The PDK used here is ASAP7 with modified .lib files: the timing, capacitance and power values were changed, while the .lef, .gds and wire RC files are unchanged. All results below are for the modified .lib, and differ from what the original PDK gives.

`src/rtl/serial_capture_fifo.sv`:
```
// Captures an asynchronous serial bit stream into words and buffers them in a
// FIFO that is read one word per rising edge of an asynchronous read strobe.
//
// Ports:
//   clk           system clock, all state updates on its rising edge
//   rst_n         asynchronous active-low reset
//   ser_clk       external serial bit clock (async), bits taken on rising edge
//   ser_data      serial data (async), stable around ser_clk rising edges
//   enable        capture enable (sync to clk)
//   ready         read strobe (async), each rising edge requests one word
//   data          last word popped from the FIFO
//   data_valid    1 when the last read request returned a word
//   rpi_interrupt fill interrupt with IRQ_HIGH / IRQ_LOW hysteresis
//   level         number of words currently stored
//   overflow      sticky: a completed word was dropped because the FIFO was full
module serial_capture_fifo #(
  parameter int unsigned WORD_W    = 24,
  parameter int unsigned DEPTH     = 32,
  parameter int unsigned IRQ_HIGH  = 16,
  parameter int unsigned IRQ_LOW   = 0,
  parameter int unsigned MSB_FIRST = 0
) (
  input  logic                     clk,
  input  logic                     rst_n,
  input  logic                     ser_clk,
  input  logic                     ser_data,
  input  logic                     enable,
  input  logic                     ready,
  output logic [WORD_W-1:0]        data,
  output logic                     data_valid,
  output logic                     rpi_interrupt,
  output logic [$clog2(DEPTH):0]   level,
  output logic                     overflow
);

  localparam int unsigned AW = $clog2(DEPTH);
  localparam int unsigned LW = AW + 1;
  localparam int unsigned CW = (WORD_W > 1) ? $clog2(WORD_W) : 1;

  // Synchroniser chains and edge-detect history
  logic [1:0] sclk_sync;
  logic [1:0] sdat_sync;
  logic [1:0] rdy_sync;
  logic       sclk_prev;
  logic       rdy_prev;

  // Word assembly
  logic [CW-1:0]     bit_cnt;
  logic [WORD_W-1:0] shift_q;

  // FIFO state
  logic [WORD_W-1:0] mem [DEPTH];
  logic [AW:0]       wr_ptr;
  logic [AW:0]       rd_ptr;

  logic              sclk_rise_c;
  logic              rdy_rise_c;
  logic [CW-1:0]     bit_pos_c;
  logic [WORD_W-1:0] word_c;
  logic              last_bit_c;
  logic              push_c;
  logic              full_c;
  logic              empty_c;
  logic              pop_c;
  logic              wr_en_c;
  logic              drop_c;

  // Bring the asynchronous inputs into the clk domain
  always_ff @(posedge clk or negedge rst_n) begin
    if (!rst_n) begin
      sclk_sync <= 2'b00;
      sdat_sync <= 2'b00;
      rdy_sync  <= 2'b00;
      sclk_prev <= 1'b0;
      rdy_prev  <= 1'b0;
    end else begin
      sclk_sync <= {sclk_sync[0], ser_clk};
      sdat_sync <= {sdat_sync[0], ser_data};
      rdy_sync  <= {rdy_sync[0], ready};
      sclk_prev <= sclk_sync[1];
      rdy_prev  <= rdy_sync[1];
    end
  end

  // Edge detects, bit placement and FIFO control decisions
  always_comb begin
    sclk_rise_c = sclk_sync[1] & ~sclk_prev;
    rdy_rise_c  = rdy_sync[1] & ~rdy_prev;
    bit_pos_c   = (MSB_FIRST != 0) ? (CW'(WORD_W - 1) - bit_cnt) : bit_cnt;
    word_c      = shift_q;
    word_c[bit_pos_c] = sdat_sync[1];
    last_bit_c  = (bit_cnt == CW'(WORD_W - 1));
    // The completing bit is merged combinationally so the word is written on
    // the same edge that samples its last bit.
    push_c      = enable & sclk_rise_c & last_bit_c;
    full_c      = (wr_ptr[AW] != rd_ptr[AW]) && (wr_ptr[AW-1:0] == rd_ptr[AW-1:0]);
    empty_c     = (wr_ptr == rd_ptr);
    pop_c       = rdy_rise_c & ~empty_c;
    // A simultaneous pop frees the slot, so a push at full is still accepted.
    wr_en_c     = push_c & (~full_c | pop_c);
    drop_c      = push_c & full_c & ~pop_c;
  end

  // Bit counter and partial word; both clear while capture is disabled
  always_ff @(posedge clk or negedge rst_n) begin
    if (!rst_n) begin
      bit_cnt <= '0;
      shift_q <= '0;
    end else if (!enable) begin
      bit_cnt <= '0;
      shift_q <= '0;
    end else if (sclk_rise_c) begin
      if (last_bit_c) begin
        bit_cnt <= '0;
        shift_q <= '0;
      end else begin
        bit_cnt <= bit_cnt + CW'(1);
        shift_q <= word_c;
      end
    end
  end

  // Storage array, no reset needed
  always_ff @(posedge clk) begin
    if (wr_en_c) begin
      mem[wr_ptr[AW-1:0]] <= word_c;
    end
  end

  // Pointers, level, overflow and read port
  always_ff @(posedge clk or negedge rst_n) begin
    if (!rst_n) begin
      wr_ptr     <= '0;
      rd_ptr     <= '0;
      level      <= '0;
      overflow   <= 1'b0;
      data       <= '0;
      data_valid <= 1'b0;
    end else begin
      if (wr_en_c) begin
        wr_ptr <= wr_ptr + LW'(1);
      end
      if (pop_c) begin
        rd_ptr <= rd_ptr + LW'(1);
      end
      case ({wr_en_c, pop_c})
        2'b10:   level <= level + LW'(1);
        2'b01:   level <= level - LW'(1);
        default: level <= level;
      endcase
      if (drop_c) begin
        overflow <= 1'b1;
      end
      if (rdy_rise_c) begin
        data_valid <= ~empty_c;
        if (!empty_c) begin
          data <= mem[rd_ptr[AW-1:0]];
        end
      end
    end
  end

  // Fill interrupt with hysteresis, forced low while capture is disabled
  always_ff @(posedge clk or negedge rst_n) begin
    if (!rst_n) begin
      rpi_interrupt <= 1'b0;
    end else if (!enable) begin
      rpi_interrupt <= 1'b0;
    end else if (level >= LW'(IRQ_HIGH)) begin
      rpi_interrupt <= 1'b1;
    end else if (level <= LW'(IRQ_LOW)) begin
      rpi_interrupt <= 1'b0;
    end
  end

endmodule
```
`config.mk`:
```
export PLATFORM = asap7
export DESIGN_NAME = serial_capture_fifo
export DESIGN_NICKNAME = d
export VERILOG_FILES = /design/src/rtl/serial_capture_fifo.sv
export SDC_FILE = /design/constraint.sdc
export NUM_CORES = 1
export LEC_CHECK = 0
export BUFFER_PORTS_ARGS = -buffer_cell BUFx4_ASAP7_75t_R
export CAP_MARGIN = 25
export CORE_ASPECT_RATIO = 0.7
export CORE_MARGIN = 2
export CORE_UTILIZATION = 51
export CORNER = WC
export CTS_BUF_LIST = BUFx8_ASAP7_75t_R
export DETAILED_ROUTE_END_ITERATION = 6
export PLACE_DENSITY = 0.69
export SYNTH_ARGS = -nofsm -noshare
export SYNTH_HDL_FRONTEND = slang
export SYNTH_SLANG_ARGS = --single-unit
export WC_NLDM_LIB_FILES = /design/modified/asap7sc7p5t_AO_RVT_SS_nldm_211120.lib /design/modified/asap7sc7p5t_INVBUF_RVT_SS_nldm_220122.lib /design/modified/asap7sc7p5t_OA_RVT_SS_nldm_211120.lib /design/modified/asap7sc7p5t_SIMPLE_RVT_SS_nldm_211120.lib /design/modified/asap7sc7p5t_SEQ_RVT_SS_nldm_220123.lib
```
`constraint.sdc`:
```
# times in ps, capacitances in fF
create_clock -name clk -period 435 [get_ports clk]
set_clock_uncertainty 5 [all_clocks]
set_input_delay 0 -clock clk [delete_from_list [all_inputs] [get_ports clk]]
set_output_delay 0 -clock clk [all_outputs]
set_load 2 [all_outputs]
```
`asap7_excerpts/config.mk`:
```
# Excerpt of asap7/config.mk
# A value set with ?= is a default, which the design's own settings replace.
export DONT_USE_CELLS          = *x1p*_ASAP7* *xp*_ASAP7*
export DONT_USE_CELLS          += SDF* ICG*
export IO_PLACER_H             ?= M4
export IO_PLACER_V             ?= M5
export PLACE_DENSITY ?= 0.60
export MIN_ROUTING_LAYER       ?= M2
export MIN_CLK_ROUTING_LAYER   ?= M4
export MAX_ROUTING_LAYER       ?= M7
```
`asap7_excerpts/tech.lef`:
```
# Excerpt of asap7/lef/asap7_tech_1x_201209.lef
LAYER M2
  TYPE ROUTING ;
  DIRECTION HORIZONTAL ;
  WIDTH 0.018 ;
  PITCH 0.045 0.036 ;
END M2
LAYER M3
  TYPE ROUTING ;
  DIRECTION VERTICAL ;
  PITCH 0.036 ;
  WIDTH 0.018 ;
END M3
LAYER M4
  TYPE ROUTING ;
  DIRECTION HORIZONTAL ;
  PITCH 0.048 ;
  WIDTH 0.024 ;
END M4
LAYER M5
  TYPE ROUTING ;
  DIRECTION VERTICAL ;
  PITCH 0.048 ;
  WIDTH 0.024 ;
END M5
LAYER M6
  TYPE ROUTING ;
  DIRECTION HORIZONTAL ;
  PITCH 0.064 ;
  WIDTH 0.032 ;
END M6
LAYER M7
  TYPE ROUTING ;
  DIRECTION VERTICAL ;
  PITCH 0.064 ;
  WIDTH 0.032 ;
  TYPE ROUTING ;
  DIRECTION VERTICAL ;
END M7
# Excerpt of asap7/lef/asap7sc7p5t_28_R_1x_220121a.lef
SITE asap7sc7p5t
  CLASS CORE ;
  SIZE 0.054 BY 0.270 ;
END asap7sc7p5t
```
`asap7_excerpts/setRC.tcl`:
```
# Excerpt of asap7/setRC.tcl
# Resistance in kohm and capacitance in fF, per um of wire. Final timing uses extracted values instead.
set_layer_rc -layer M2 -resistance 4.62311E-02 -capacitance 1.84542E-01
set_layer_rc -layer M3 -resistance 3.63251E-02 -capacitance 1.53955E-01
set_layer_rc -layer M4 -resistance 2.03083E-02 -capacitance 1.89434E-01
set_layer_rc -layer M5 -resistance 1.93005E-02 -capacitance 1.71593E-01
set_layer_rc -layer M6 -resistance 1.18619E-02 -capacitance 1.76146E-01
set_layer_rc -layer M7 -resistance 1.25311E-02 -capacitance 1.47030E-01
set_wire_rc -signal -resistance 3.23151E-02 -capacitance 1.73323E-01
set_wire_rc -clock -resistance 5.13971E-02 -capacitance 1.44549E-01
```
`asap7_excerpts/modified/cells.lib`:
```
/* Modified .lib (not the original ASAP7 values) */
/* An excerpt, not the whole library; the values are the modified ones that the flow read. Cells:
   for some kinds of gate, the type with the most total area after synthesis. It also covers part of
   the worst setup path after synthesis. Some of that path's arcs have their delay table, with only
   the index points near the path's slews and loads. Where several tables fit an arc's edges, the
   slowest sets its delay; tables that set no delay on this path are left out. The other tables are
   samples, cut to their first index points. Units and nominal conditions, the same in each file,
   are given once. Everything else is left out. */
/* /design/modified/asap7sc7p5t_AO_RVT_SS_nldm_211120.lib (modified) */
library (asap7sc7p5t_AO_RVT_SS_nldm_211120) {
  delay_model : table_lookup;
  capacitive_load_unit (1,ff);
  leakage_power_unit : "1pW";
  time_unit : "1ps";
  voltage_unit : "1V";
  input_threshold_pct_fall : 50;
  input_threshold_pct_rise : 50;
  nom_voltage : 0.63;
  output_threshold_pct_fall : 50;
  output_threshold_pct_rise : 50;
  slew_lower_threshold_pct_fall : 10;
  slew_lower_threshold_pct_rise : 10;
  slew_upper_threshold_pct_fall : 90;
  slew_upper_threshold_pct_rise : 90;
  lu_table_template (delay_template_7x7_x1) {
    variable_1 : input_net_transition;
    variable_2 : total_output_net_capacitance;
  }
  cell (AO211x2_ASAP7_75t_R) {
    area : 0.23328;
    pin (Y) {
      direction : output;
      function : "(A1 * A2) + (B) + (C)";
      timing () {
        related_pin : "C";
        timing_sense : positive_unate;
        timing_type : combinational;
        when : "(A1 * !A2 * !B)";
        cell_fall (delay_template_7x7_x1) {
          index_1 ("10, 20, 40");
          index_2 ("2.88, 5.76");
          values ( \
            "22.5582, 27.3216", \
            "23.9261, 28.6916", \
            "26.915, 31.6777" \
          );
        }
      }
    }
    pin (A1) {
      direction : input;
      capacitance : 0.725448;
      rise_capacitance : 0.717655;
      fall_capacitance : 0.725448;
    }
    pin (A2) {
      direction : input;
      capacitance : 0.682821;
      rise_capacitance : 0.678942;
      fall_capacitance : 0.682821;
    }
    pin (B) {
      direction : input;
      capacitance : 0.660482;
      rise_capacitance : 0.653181;
      fall_capacitance : 0.660482;
    }
    pin (C) {
      direction : input;
      capacitance : 0.694647;
      rise_capacitance : 0.694647;
      fall_capacitance : 0.692869;
    }
  }
  cell (AO32x1_ASAP7_75t_R) {
    area : 0.11664;
    leakage_power () {
      value : 641.064;
    }
    pin (Y) {
      direction : output;
      function : "(A1 * A2 * A3) + (B1 * B2)";
    }
    pin (A1) {
      direction : input;
      capacitance : 0.401601;
      rise_capacitance : 0.399131;
      fall_capacitance : 0.401601;
    }
    pin (A2) {
      direction : input;
      capacitance : 0.329254;
      rise_capacitance : 0.329254;
      fall_capacitance : 0.326948;
    }
    pin (A3) {
      direction : input;
      capacitance : 0.370792;
      rise_capacitance : 0.370792;
      fall_capacitance : 0.367507;
    }
    pin (B1) {
      direction : input;
      capacitance : 0.357237;
      rise_capacitance : 0.357237;
      fall_capacitance : 0.357035;
    }
    pin (B2) {
      direction : input;
      capacitance : 0.320861;
      rise_capacitance : 0.320861;
      fall_capacitance : 0.317257;
    }
  }
}
/* /design/modified/asap7sc7p5t_INVBUF_RVT_SS_nldm_220122.lib (modified) */
library (asap7sc7p5t_INVBUF_RVT_SS_nldm_211120) {
  lu_table_template (delay_template_7x7_x1) {
    variable_1 : input_net_transition;
    variable_2 : total_output_net_capacitance;
  }
  cell (BUFx12f_ASAP7_75t_R) {
    area : 0.26244;
    pin (Y) {
      direction : output;
      function : "A";
      timing () {
        related_pin : "A";
        timing_sense : positive_unate;
        timing_type : combinational;
        cell_fall (delay_template_7x7_x1) {
          index_1 ("10, 20, 40");
          index_2 ("5.76, 11.52, 23.04");
          values ( \
            "25.7536, 29.2587, 35.1847", \
            "29.3499, 32.8655, 38.7271", \
            "36.2643, 39.8606, 45.7595" \
          );
        }
      }
    }
    pin (A) {
      direction : input;
      capacitance : 2.3281;
      rise_capacitance : 2.3281;
      fall_capacitance : 2.32706;
    }
  }
  cell (BUFx2_ASAP7_75t_R) {
    area : 0.0729;
    leakage_power () {
      value : 716.642;
    }
    pin (Y) {
      direction : output;
      function : "A";
    }
    pin (A) {
      direction : input;
      capacitance : 0.541955;
      rise_capacitance : 0.541955;
      fall_capacitance : 0.541821;
    }
  }
  cell (INVx1_ASAP7_75t_R) {
    area : 0.04374;
    leakage_power () {
      value : 495.011;
    }
    pin (Y) {
      direction : output;
      function : "!A";
      timing () {
        related_pin : "A";
        timing_sense : negative_unate;
        timing_type : combinational;
        cell_rise (delay_template_7x7_x1) {
          index_1 ("5, 10");
          index_2 ("0.72, 1.44");
          values ( \
            "5.56418, 8.18905", \
            "6.55508, 9.19806" \
          );
        }
      }
    }
    pin (A) {
      direction : input;
      capacitance : 0.509314;
      rise_capacitance : 0.509314;
      fall_capacitance : 0.508739;
    }
  }
}
/* /design/modified/asap7sc7p5t_OA_RVT_SS_nldm_211120.lib (modified) */
library (asap7sc7p5t_OA_RVT_SS_nldm_211120) {
  lu_table_template (delay_template_7x7_x1) {
    variable_1 : input_net_transition;
    variable_2 : total_output_net_capacitance;
  }
  power_lut_template (power_template_7x7_x1) {
    variable_1 : input_transition_time;
    variable_2 : total_output_net_capacitance;
  }
  cell (OA21x2_ASAP7_75t_R) {
    area : 0.10206;
    leakage_power () {
      value : 1622.19;
    }
    pin (Y) {
      direction : output;
      function : "(A1 * B) + (A2 * B)";
      timing () {
        related_pin : "A1";
        timing_sense : positive_unate;
        timing_type : combinational;
        cell_rise (delay_template_7x7_x1) {
          index_1 ("5, 10, 20");
          index_2 ("1.44, 2.88, 5.76");
          values ( \
            "30.1973, 35.9995, 46.1266", \
            "31.7284, 37.5386, 47.669", \
            "35.1807, 40.9632, 51.1013" \
          );
        }
      }
      internal_power () {
        related_pin : "B";
        when : "(!A1 * A2)";
        rise_power (power_template_7x7_x1) {
          index_1 ("5, 10, 20");
          index_2 ("1.44, 2.88, 5.76");
          values ( \
            "0.0977343, 0.102028, 0.106028", \
            "0.0963669, 0.100509, 0.104578", \
            "0.0940573, 0.0978082, 0.101872" \
          );
        }
      }
    }
    pin (A1) {
      direction : input;
      capacitance : 0.456574;
      rise_capacitance : 0.452415;
      fall_capacitance : 0.456574;
    }
    pin (A2) {
      direction : input;
      capacitance : 0.483202;
      rise_capacitance : 0.483202;
      fall_capacitance : 0.482509;
    }
    pin (B) {
      direction : input;
      capacitance : 0.473131;
      rise_capacitance : 0.473131;
      fall_capacitance : 0.467737;
    }
  }
}
/* /design/modified/asap7sc7p5t_SIMPLE_RVT_SS_nldm_211120.lib (modified) */
library (asap7sc7p5t_SIMPLE_RVT_SS_nldm_211120) {
  lu_table_template (delay_template_7x7_x1) {
    variable_1 : input_net_transition;
    variable_2 : total_output_net_capacitance;
  }
  power_lut_template (power_template_7x7_x1) {
    variable_1 : input_transition_time;
    variable_2 : total_output_net_capacitance;
  }
  cell (AND2x2_ASAP7_75t_R) {
    area : 0.08748;
    leakage_power () {
      value : 903.384;
    }
    pin (Y) {
      direction : output;
      function : "(A * B)";
      timing () {
        related_pin : "A";
        timing_sense : positive_unate;
        timing_type : combinational;
        cell_rise (delay_template_7x7_x1) {
          index_1 ("5, 10");
          index_2 ("1.44, 2.88");
          values ( \
            "21.532, 25.8494", \
            "22.6171, 26.9323" \
          );
        }
      }
    }
    pin (A) {
      direction : input;
      capacitance : 0.465396;
      rise_capacitance : 0.465396;
      fall_capacitance : 0.45464;
    }
    pin (B) {
      direction : input;
      capacitance : 0.510004;
      rise_capacitance : 0.509484;
      fall_capacitance : 0.510004;
    }
  }
  cell (FAx1_ASAP7_75t_R) {
    area : 0.20412;
    leakage_power () {
      value : 1178.37;
    }
    pin (CON) {
      direction : output;
      function : "(!A * !B) + (!A * !CI) + (!B * !CI)";
      timing () {
        related_pin : "A";
        timing_sense : negative_unate;
        timing_type : combinational;
        cell_rise (delay_template_7x7_x1) {
          index_1 ("5, 10, 20");
          index_2 ("0.72, 1.44, 2.88");
          values ( \
            "16.2535, 21.4532, 31.7651", \
            "17.2029, 22.4185, 32.7551", \
            "18.88, 24.114, 34.441" \
          );
        }
      }
    }
    pin (SN) {
      direction : output;
      function : "(A * B * !CI) + (A * !B * CI) + (!A * B * CI) + (!A * !B * !CI)";
    }
    pin (A) {
      direction : input;
      capacitance : 1.78231;
      rise_capacitance : 1.78231;
      fall_capacitance : 1.77881;
    }
    pin (B) {
      direction : input;
      capacitance : 1.95016;
      rise_capacitance : 1.94908;
      fall_capacitance : 1.95016;
    }
    pin (CI) {
      direction : input;
      capacitance : 1.47987;
      rise_capacitance : 1.47499;
      fall_capacitance : 1.47987;
    }
  }
  cell (NAND2x1_ASAP7_75t_R) {
    area : 0.08748;
    leakage_power () {
      value : 591.542;
    }
    pin (Y) {
      direction : output;
      function : "(!A) + (!B)";
      timing () {
        related_pin : "A";
        timing_sense : negative_unate;
        timing_type : combinational;
        cell_rise (delay_template_7x7_x1) {
          index_1 ("5, 10");
          index_2 ("0.72, 1.44");
          values ( \
            "10.7183, 14.1169", \
            "11.8956, 15.3234" \
          );
        }
      }
      internal_power () {
        related_pin : "B";
        rise_power (power_template_7x7_x1) {
          index_1 ("5, 10");
          index_2 ("0.72, 1.44, 2.88");
          values ( \
            "0.109932, 0.113371, 0.115872", \
            "0.105417, 0.109723, 0.112705" \
          );
        }
      }
    }
    pin (A) {
      direction : input;
      capacitance : 0.832409;
      rise_capacitance : 0.832409;
      fall_capacitance : 0.803178;
    }
    pin (B) {
      direction : input;
      capacitance : 0.832;
      rise_capacitance : 0.831917;
      fall_capacitance : 0.832;
    }
  }
  cell (NOR2x1_ASAP7_75t_R) {
    area : 0.08748;
    leakage_power () {
      value : 987.347;
    }
    pin (Y) {
      direction : output;
      function : "(!A * !B)";
      timing () {
        related_pin : "A";
        timing_sense : negative_unate;
        timing_type : combinational;
        cell_rise (delay_template_7x7_x1) {
          index_1 ("5, 10, 20");
          index_2 ("0.72, 1.44, 2.88");
          values ( \
            "10.7374, 14.318, 21.401", \
            "11.9941, 15.6013, 22.7134", \
            "14.1697, 17.8038, 24.9592" \
          );
        }
      }
    }
    pin (A) {
      direction : input;
      capacitance : 0.789772;
      rise_capacitance : 0.766997;
      fall_capacitance : 0.789772;
    }
    pin (B) {
      direction : input;
      capacitance : 0.802749;
      rise_capacitance : 0.802749;
      fall_capacitance : 0.801302;
    }
  }
  cell (OR3x1_ASAP7_75t_R) {
    area : 0.08748;
    leakage_power () {
      value : 600.87;
    }
    pin (Y) {
      direction : output;
      function : "(A) + (B) + (C)";
    }
    pin (A) {
      direction : input;
      capacitance : 0.488769;
      rise_capacitance : 0.488769;
      fall_capacitance : 0.488111;
    }
    pin (B) {
      direction : input;
      capacitance : 0.454704;
      rise_capacitance : 0.448835;
      fall_capacitance : 0.454704;
    }
    pin (C) {
      direction : input;
      capacitance : 0.455167;
      rise_capacitance : 0.447216;
      fall_capacitance : 0.455167;
    }
  }
  cell (OR4x1_ASAP7_75t_R) {
    area : 0.10206;
    pin (Y) {
      direction : output;
      function : "(A) + (B) + (C) + (D)";
      timing () {
        related_pin : "C";
        timing_sense : positive_unate;
        timing_type : combinational;
        cell_fall (delay_template_7x7_x1) {
          index_1 ("10, 20");
          index_2 ("2.88, 5.76");
          values ( \
            "46.8743, 57.5773", \
            "48.0679, 58.7693" \
          );
        }
      }
    }
    pin (A) {
      direction : input;
      capacitance : 0.493049;
      rise_capacitance : 0.493049;
      fall_capacitance : 0.490541;
    }
    pin (B) {
      direction : input;
      capacitance : 0.453793;
      rise_capacitance : 0.448098;
      fall_capacitance : 0.453793;
    }
    pin (C) {
      direction : input;
      capacitance : 0.450209;
      rise_capacitance : 0.443173;
      fall_capacitance : 0.450209;
    }
    pin (D) {
      direction : input;
      capacitance : 0.467202;
      rise_capacitance : 0.458609;
      fall_capacitance : 0.467202;
    }
  }
  cell (TIEHIx1_ASAP7_75t_R) {
    area : 0.04374;
    leakage_power () {
      value : 0.643256;
    }
    pin (H) {
      direction : output;
      function : "1";
    }
  }
  cell (XNOR2x2_ASAP7_75t_R) {
    area : 0.16038;
    leakage_power () {
      value : 1147.99;
    }
    pin (Y) {
      direction : output;
      function : "(A * B) + (!A * !B)";
    }
    pin (A) {
      direction : input;
      capacitance : 1.01948;
      rise_capacitance : 1.01856;
      fall_capacitance : 1.01948;
    }
    pin (B) {
      direction : input;
      capacitance : 0.970434;
      rise_capacitance : 0.970434;
      fall_capacitance : 0.874222;
    }
  }
  cell (XOR2x2_ASAP7_75t_R) {
    area : 0.16038;
    pin (Y) {
      direction : output;
      function : "(A * !B) + (!A * B)";
      timing () {
        related_pin : "B";
        timing_sense : negative_unate;
        timing_type : combinational;
        when : "A";
        cell_rise (delay_template_7x7_x1) {
          index_1 ("5, 10, 20, 40");
          index_2 ("1.44, 2.88");
          values ( \
            "29.3103, 32.9537", \
            "30.3547, 34.0013", \
            "32.5079, 36.1576", \
            "36.5593, 40.1989" \
          );
        }
      }
    }
    pin (A) {
      direction : input;
      capacitance : 0.957398;
      rise_capacitance : 0.885363;
      fall_capacitance : 0.957398;
    }
    pin (B) {
      direction : input;
      capacitance : 1.01831;
      rise_capacitance : 1.01831;
      fall_capacitance : 1.00926;
    }
  }
}
/* /design/modified/asap7sc7p5t_SEQ_RVT_SS_nldm_220123.lib (modified) */
library (asap7sc7p5t_SEQ_RVT_SS_nldm_220123) {
  lu_table_template (delay_template_7x7) {
    variable_1 : input_net_transition;
    variable_2 : total_output_net_capacitance;
  }
  power_lut_template (passive_power_template_7x1) {
    variable_1 : input_transition_time;
  }
  cell (DFFASRHQNx1_ASAP7_75t_R) {
    area : 0.37908;
    pin (QN) {
      direction : output;
      function : "IQN";
      timing () {
        related_pin : "CLK";
        timing_sense : non_unate;
        timing_type : rising_edge;
        cell_fall (delay_template_7x7) {
          index_1 ("5, 10, 20");
          index_2 ("1.44, 2.88, 5.76");
          values ( \
            "74.4497, 86.232, 103.289", \
            "75.9878, 87.7725, 104.817", \
            "79.0407, 90.8294, 107.882" \
          );
        }
      }
    }
    pin (CLK) {
      direction : input;
      capacitance : 0.412283;
      rise_capacitance : 0.412283;
      fall_capacitance : 0.411726;
    }
    pin (D) {
      direction : input;
      capacitance : 0.50142;
      rise_capacitance : 0.50142;
      fall_capacitance : 0.495608;
    }
    pin (RESETN) {
      direction : input;
      capacitance : 0.668824;
      rise_capacitance : 0.668824;
      fall_capacitance : 0.666013;
    }
    pin (SETN) {
      direction : input;
      capacitance : 0.975089;
      rise_capacitance : 0.975089;
      fall_capacitance : 0.974605;
    }
    ff (IQN,IQNN) {
      clear : "!SETN";
      clocked_on : "CLK";
      next_state : "!D";
      preset : "!RESETN";
    }
  }
  cell (DFFHQNx1_ASAP7_75t_R) {
    area : 0.2916;
    leakage_power () {
      value : 1542.64;
    }
    pin (QN) {
      direction : output;
      function : "IQN";
    }
    pin (CLK) {
      direction : input;
      capacitance : 0.424306;
      rise_capacitance : 0.424239;
      fall_capacitance : 0.424306;
      internal_power () {
        when : "(!D * !QN)";
        fall_power (passive_power_template_7x1) {
          index_1 ("5, 10");
          values ( \
            "0.248216, 0.247059" \
          );
        }
      }
    }
    pin (D) {
      direction : input;
      capacitance : 0.49849;
      rise_capacitance : 0.49849;
      fall_capacitance : 0.492724;
    }
    ff (IQN,IQNN) {
      clocked_on : "CLK";
      next_state : "!D";
    }
  }
}
```
Results with the modified .lib:
# Use of the excerpt's cells after synthesis
synth_cell_usage:
  columns: ["cell_type", "n", "area_um2"]
  rows:
  - ["DFFHQNx1", 768, 223.949]
  - ["NAND2x1", 1266, 110.750]
  - ["OA21x2", 772, 78.790]
  - ["DFFASRHQNx1", 82, 31.085]
  - ["BUFx2", 322, 23.474]
  - ["INVx1", 270, 11.810]
  - ["OR3x1", 128, 11.197]
  - ["AO32x1", 73, 8.515]
  - ["AND2x2", 86, 7.523]
  - ["XNOR2x2", 17, 2.726]
  - ["NOR2x1", 26, 2.274]
  - ["OR4x1", 15, 1.531]
  - ["XOR2x2", 3, 0.481]
  - ["BUFx12f", 1, 0.262]
  - ["AO211x2", 1, 0.233]
  - ["FAx1", 1, 0.204]
  - ["TIEHIx1", 1, 0.044]
  - ["types not in the excerpt (20)", 543, 69.794]
  - ["all cells", 4375, 584.643]

# Worst setup path after synthesis, arc by arc
# No wires, ideal clock.
synth_path_start:
  kind: "register to register"
  launch_clock_arrival_ps: 0.0
synth_arcs:
  columns: ["cell_type", "arc", "edge_in_out", "input_transition_ps", "fanout", "load_fF", "arc_delay_ps"]
  rows:
  - ["DFFASRHQNx1", "CLK -> QN", "rise -> fall", 0.0, 6, 4.09, 91.9]
  - ["OR2x2", "B -> Y", "fall -> fall", 59.3, 4, 1.83, 32.8]
  - ["OR4x1", "D -> Y", "fall -> fall", 13.3, 7, 3.53, 50.4]
  - ["AO211x2", "C -> Y", "fall -> fall", 32.6, 8, 5.37, 29.9]
  - ["BUFx6f", "A -> Y", "fall -> fall", 19.7, 10, 4.52, 30.9]
  - ["OR4x1", "C -> Y", "fall -> fall", 15.1, 4, 2.91, 47.6]
  - ["BUFx6f", "A -> Y", "fall -> fall", 28.4, 10, 9.82, 39.5]
  - ["BUFx12f", "A -> Y", "fall -> fall", 24.1, 10, 5.35, 30.5]
  - ["XOR2x2", "B -> Y", "fall -> rise", 12.7, 1, 0.50, 28.6]
synth_path_end:
  t_arrival_ps: 382.0
  required_ps: 403.0
  path_slack_ps: 20.9

Results with the modified .lib:
==> impl_summary.txt <==
----------------------------------------------------
[Routing]
  Initial DRC Count ... 1005
  Via Count ... 39112
  Via density ... 8.285
  Number of antenna-violating nets in the routed design ... 0
  Post-detailed-route DRC marker count ... 0
  Total wirelength of the detailed-routed design ... 13.25 mm
  Post-detailed-route wirelength per cell ... 2.806 um
  Drt pass-1 iters ... 4

[Synthesis]
  Async S/R FF share, synth ... 9.647%
  Yosys warning total ... 1
  Largest family of logic cells by synthesized area ... compound AO/OA/AOI/OAI gates
  Part of the Yosys area used for sequential elements ... 43.62%
  Synth area leaders ... DFFHQNx1_ASAP7_75t_R (38%), NAND2x1_ASAP7_75t_R (19%), OA21x2_ASAP7_75t_R (13%)
  Share of the synthesized area in the top cell type ... 38.31%
  Synth Cell Area ... 584.6 um^2
  Synthesized area divided by synthesized cell count ... 0.1336 um^2
  Cell variety after synth ... 37
  Post-Syn Instances ... 4375
  XOR/XNOR Fraction of Synth Area ... 0.6085%
  Most numerous cell in the Yosys netlist ... NAND2x1_ASAP7_75t_R
  Flip-flop and latch count after synthesis ... 850
  Synthesized-area fraction occupied by ao, oa, aoi and oai cells ... 23.85%
  Ranking of synthesized cells by instance count ... NAND2x1_ASAP7_75t_R (1266), OA21x2_ASAP7_75t_R (772), DFFHQNx1_ASAP7_75t_R (768), BUFx2_ASAP7_75t_R (322), INVx1_ASAP7_75t_R (270)
  Simple-gate portion of the synthesized area ... 23.56%
  Area share of fa/ha/maj cells after synthesis ... 0.03491%
  Post-synth top area cell ... DFFHQNx1_ASAP7_75t_R
  Most used DFF post-synth ... DFFHQNx1_ASAP7_75t_R

[Global routing]
  Global-route usage over all layers ... 10.70%
  Largest net degree at the start of global routing ... 71
  Via count of the first global-routing pass ... 32652
  First-pass GRT wire length ... 19.48 mm
  Total congestion overflow after global routing ... 0

[Critical path]
  Worst stage delay on the critical path ... 100 ps
  Required time of the worst setup path ... 546 ps
  Path type of the worst setup path ... reg -> reg
  Type of destination of the critical path ... register
  Peak fanout along the critical path ... 70
  Startpoint class of the critical path ... register
  Crit-path slowest cell ... DFFASRHQNx1_ASAP7_75t_R
  Cell chain of the critical path ... BUFx5, BUFx24, NAND2x1, OA211x2, OR3x1, OA22x2, AO31x2
  Signal arrival time at the worst endpoint ... 546 ps

[Finish]
  Fin area ... 614.3 um^2
  Final Non-Filler Cells ... 4721
  Fillcell total ... 5661
  Ratio of cells with drive above 1 in the final layout ... 35.76%
  ANT cells ... 0
  Storage cell area ... 255.0 um^2
  Utilization after layout ... 54.16%
  Multi-input gate area in the final layout ... 281.3 um^2
  Area Overhead vs Synth ... 5.075%
  Count of nets after finishing ... 4390

[STA]
  Final hold slack ... 20.50 ps
  Setup violators final ... 1
  Max transition margin ... 31.99%
  Final Hold Fails ... 0
  Highest achievable clock rate ... 2.299 GHz
  Part of the cycle the worst path needs ... 100.0%
  Transition time of the tightest slew-check pin ... 217.6 ps
  Worst Setup Slack, final ... -0.04335 ps
  RSZ-0062 raised after global routing ... yes
  Final min period ... 435.0 ps
  Fin. max-slew vios ... 0

[Clock tree]
  TritonCTS clock tree ... built
  Clock slew seen by the registers of the worst setup and hold paths ... 25 ps
  Number of levels in the clock H-tree ... 3
  Sinks on Clock Net ... 850
  Clock tree root driver cell ... BUFx8_ASAP7_75t_R
  Maximum clock insertion buffer count ... 3
  TritonCTS buffer count ... 91
  Worst-Skew Late Latency ... 145 ps

[Floorplanning]
  I/O pin total ... 39
  Die height ... 32.33 um
  Overall die area ... 0.001437 mm^2
  Horiz. Die Dim ... 44.47 um
  Area of the placeable core ... 0.001134 mm^2
  Number of rows in the core area ... 104
  Starting density of the core ... 51.55%

[Place]
  Post-detailed-placement half-perimeter wirelength ... 8.177 mm
  DP Cell Count ... 4518
  Placed instance area ... 586.9 um^2
  Total of buffers placed on input and output ports ... 38
  Final weighted congestion in routability-driven placement ... 0.5742
  Minimum setup slack after placement ... -2.702 ps

[Pwr]
  Largest voltage drop on the vdd net ... 0.004773 V
  Power density normalized to cell area ... 6442 mW/mm^2
  Static leakage ... 3539 nW

[Job]
  Count of max-cap constraint violations ... 0

[Min path]
  Type of the worst min-delay path ... in -> async

[Outcome]
  Outcome ... complete, but fails checks
  Failing checks ... setup timing

----------------------------------------------------
-- flip-flops by register name, summed over array words and instances, names as in the netlist, 5 cells and up --
name / count
data: 24
wr_ptr: 6
bit_cnt: 5
mem: 768
level: 6
shift_q: 24
rd_ptr: 6
-- cell type report --
type | instances | area share, %
Clock buffer | 122 | 3.475
Clock inverter | 48 | 0.4818
Inverter | 271 | 1.956
Multi-Input combinational cell | 2836 | 45.79
Sequential cell | 850 | 41.52
Tap cell | 261 | 1.239
Tie cell | 82 | 0.5839
Timing Repair Buffer | 251 | 4.958
-- placed cells by master, fill, tap and decap left out, types with 2 or more instances in the layout --
cell / count
BUFx3_ASAP7_75t_R: 37
BUFx4_ASAP7_75t_R: 38
NOR2x1_ASAP7_75t_R: 25
OR3x1_ASAP7_75t_R: 128
XNOR2x2_ASAP7_75t_R: 17
NAND2x1_ASAP7_75t_R: 1266
BUFx8_ASAP7_75t_R: 122
AO32x1_ASAP7_75t_R: 73
AND4x1_ASAP7_75t_R: 3
DFFHQNx1_ASAP7_75t_R: 768
BUFx5_ASAP7_75t_R: 24
INVx5_ASAP7_75t_R: 4
INVx3_ASAP7_75t_R: 10
INVx1_ASAP7_75t_R: 300
OAI21x1_ASAP7_75t_R: 2
XOR2x2_ASAP7_75t_R: 3
BUFx24_ASAP7_75t_R: 8
OR2x2_ASAP7_75t_R: 7
BUFx6f_ASAP7_75t_R: 74
XNOR2x1_ASAP7_75t_R: 2
AND3x1_ASAP7_75t_R: 32
AOI21x1_ASAP7_75t_R: 71
OR5x1_ASAP7_75t_R: 3
OA211x2_ASAP7_75t_R: 194
INVx2_ASAP7_75t_R: 3
AO211x2_ASAP7_75t_R: 2
AND2x2_ASAP7_75t_R: 85
AO33x2_ASAP7_75t_R: 48
AO21x1_ASAP7_75t_R: 9
OA21x2_ASAP7_75t_R: 772
BUFx10_ASAP7_75t_R: 7
TIEHIx1_ASAP7_75t_R: 82
AO31x2_ASAP7_75t_R: 24
OA22x2_ASAP7_75t_R: 48
BUFx2_ASAP7_75t_R: 61
DFFASRHQNx1_ASAP7_75t_R: 82
OR4x1_ASAP7_75t_R: 15
-- power breakdown --
part           total [mW]  internal [mW]  leakage, nW  switching (mW)
logic                1.80          0.814         2090           0.986
clock network        1.05          0.409          176           0.637
registers            1.11           1.02         1270          0.0880
total                3.96           2.24         3540            1.71
-- logic make-up after synthesis --
group           after synthesis
flops                       850
xor+xnor                     22
buf+inv                     689
other cells                   1
fa+ha+maj                     1
simple gates               1568
compound gates             1244
-- worst max-delay path, delay by kind of cell, from the launching register on --
| family | cells | cell delay, ps |
|---|---|---|
| and+or+nand+nor | 2 | 46 |
| DFF | 1 | 100 |
| buffers and inverters | 2 | 124 |
| AOI/OAI and AO/OA | 3 | 99 |
-- worst paths after layout --
kind	startpoint	end	slack, ps	cells after the start
max reg2reg	rd_ptr[1]$_DFFE_PN0P_	data[6]$_DFFE_PN0P_	-0.04	7
min reg2reg	rdy_sync[0]$_DFF_PN0_	rdy_sync[1]$_DFF_PN0_	45	1
min in group clk	ser_data	sdat_sync[0]$_DFF_PN0_	22	7
max	rd_ptr[1]$_DFFE_PN0P_	data[6]$_DFFE_PN0P_	-0.04	7
max in group asynchronous	rst_n	data[10]$_DFFE_PN0P_	218	7
min	rst_n	sdat_sync[0]$_DFF_PN0_	20	6
-- per-stage QoR --
step | power (mW) | setup TNS (ps)
after floorplan | 2.542 | 0
after global placement | 2.903 | 0
after detailed placement | 2.908 | -7.415
after CTS | 3.944 | 0
after global routing | 4.120 | -4.007
final | 3.957 | -0.04335
-- repair_timing --
item	in CTS	in global routing
setup buffers	0	3
endpoints found under the hold margin	127	0
resized for setup	3	16
hold buffers	29	0
setup endpoints to repair	24	45
pin swaps	0	3
gates cloned	0	1
-- routing by layer --
metal	up-vias	global-route usage [%]	wire (um)
M6	0	0	2
M2	22098	28.77	5654
M7	-	0	0
M3	2337	19.55	5850
M5	4	1.413	216
M1	14458	-	-
M4	215	2.628	1525
No activity file was read; power rests on OpenSTA's default activity.
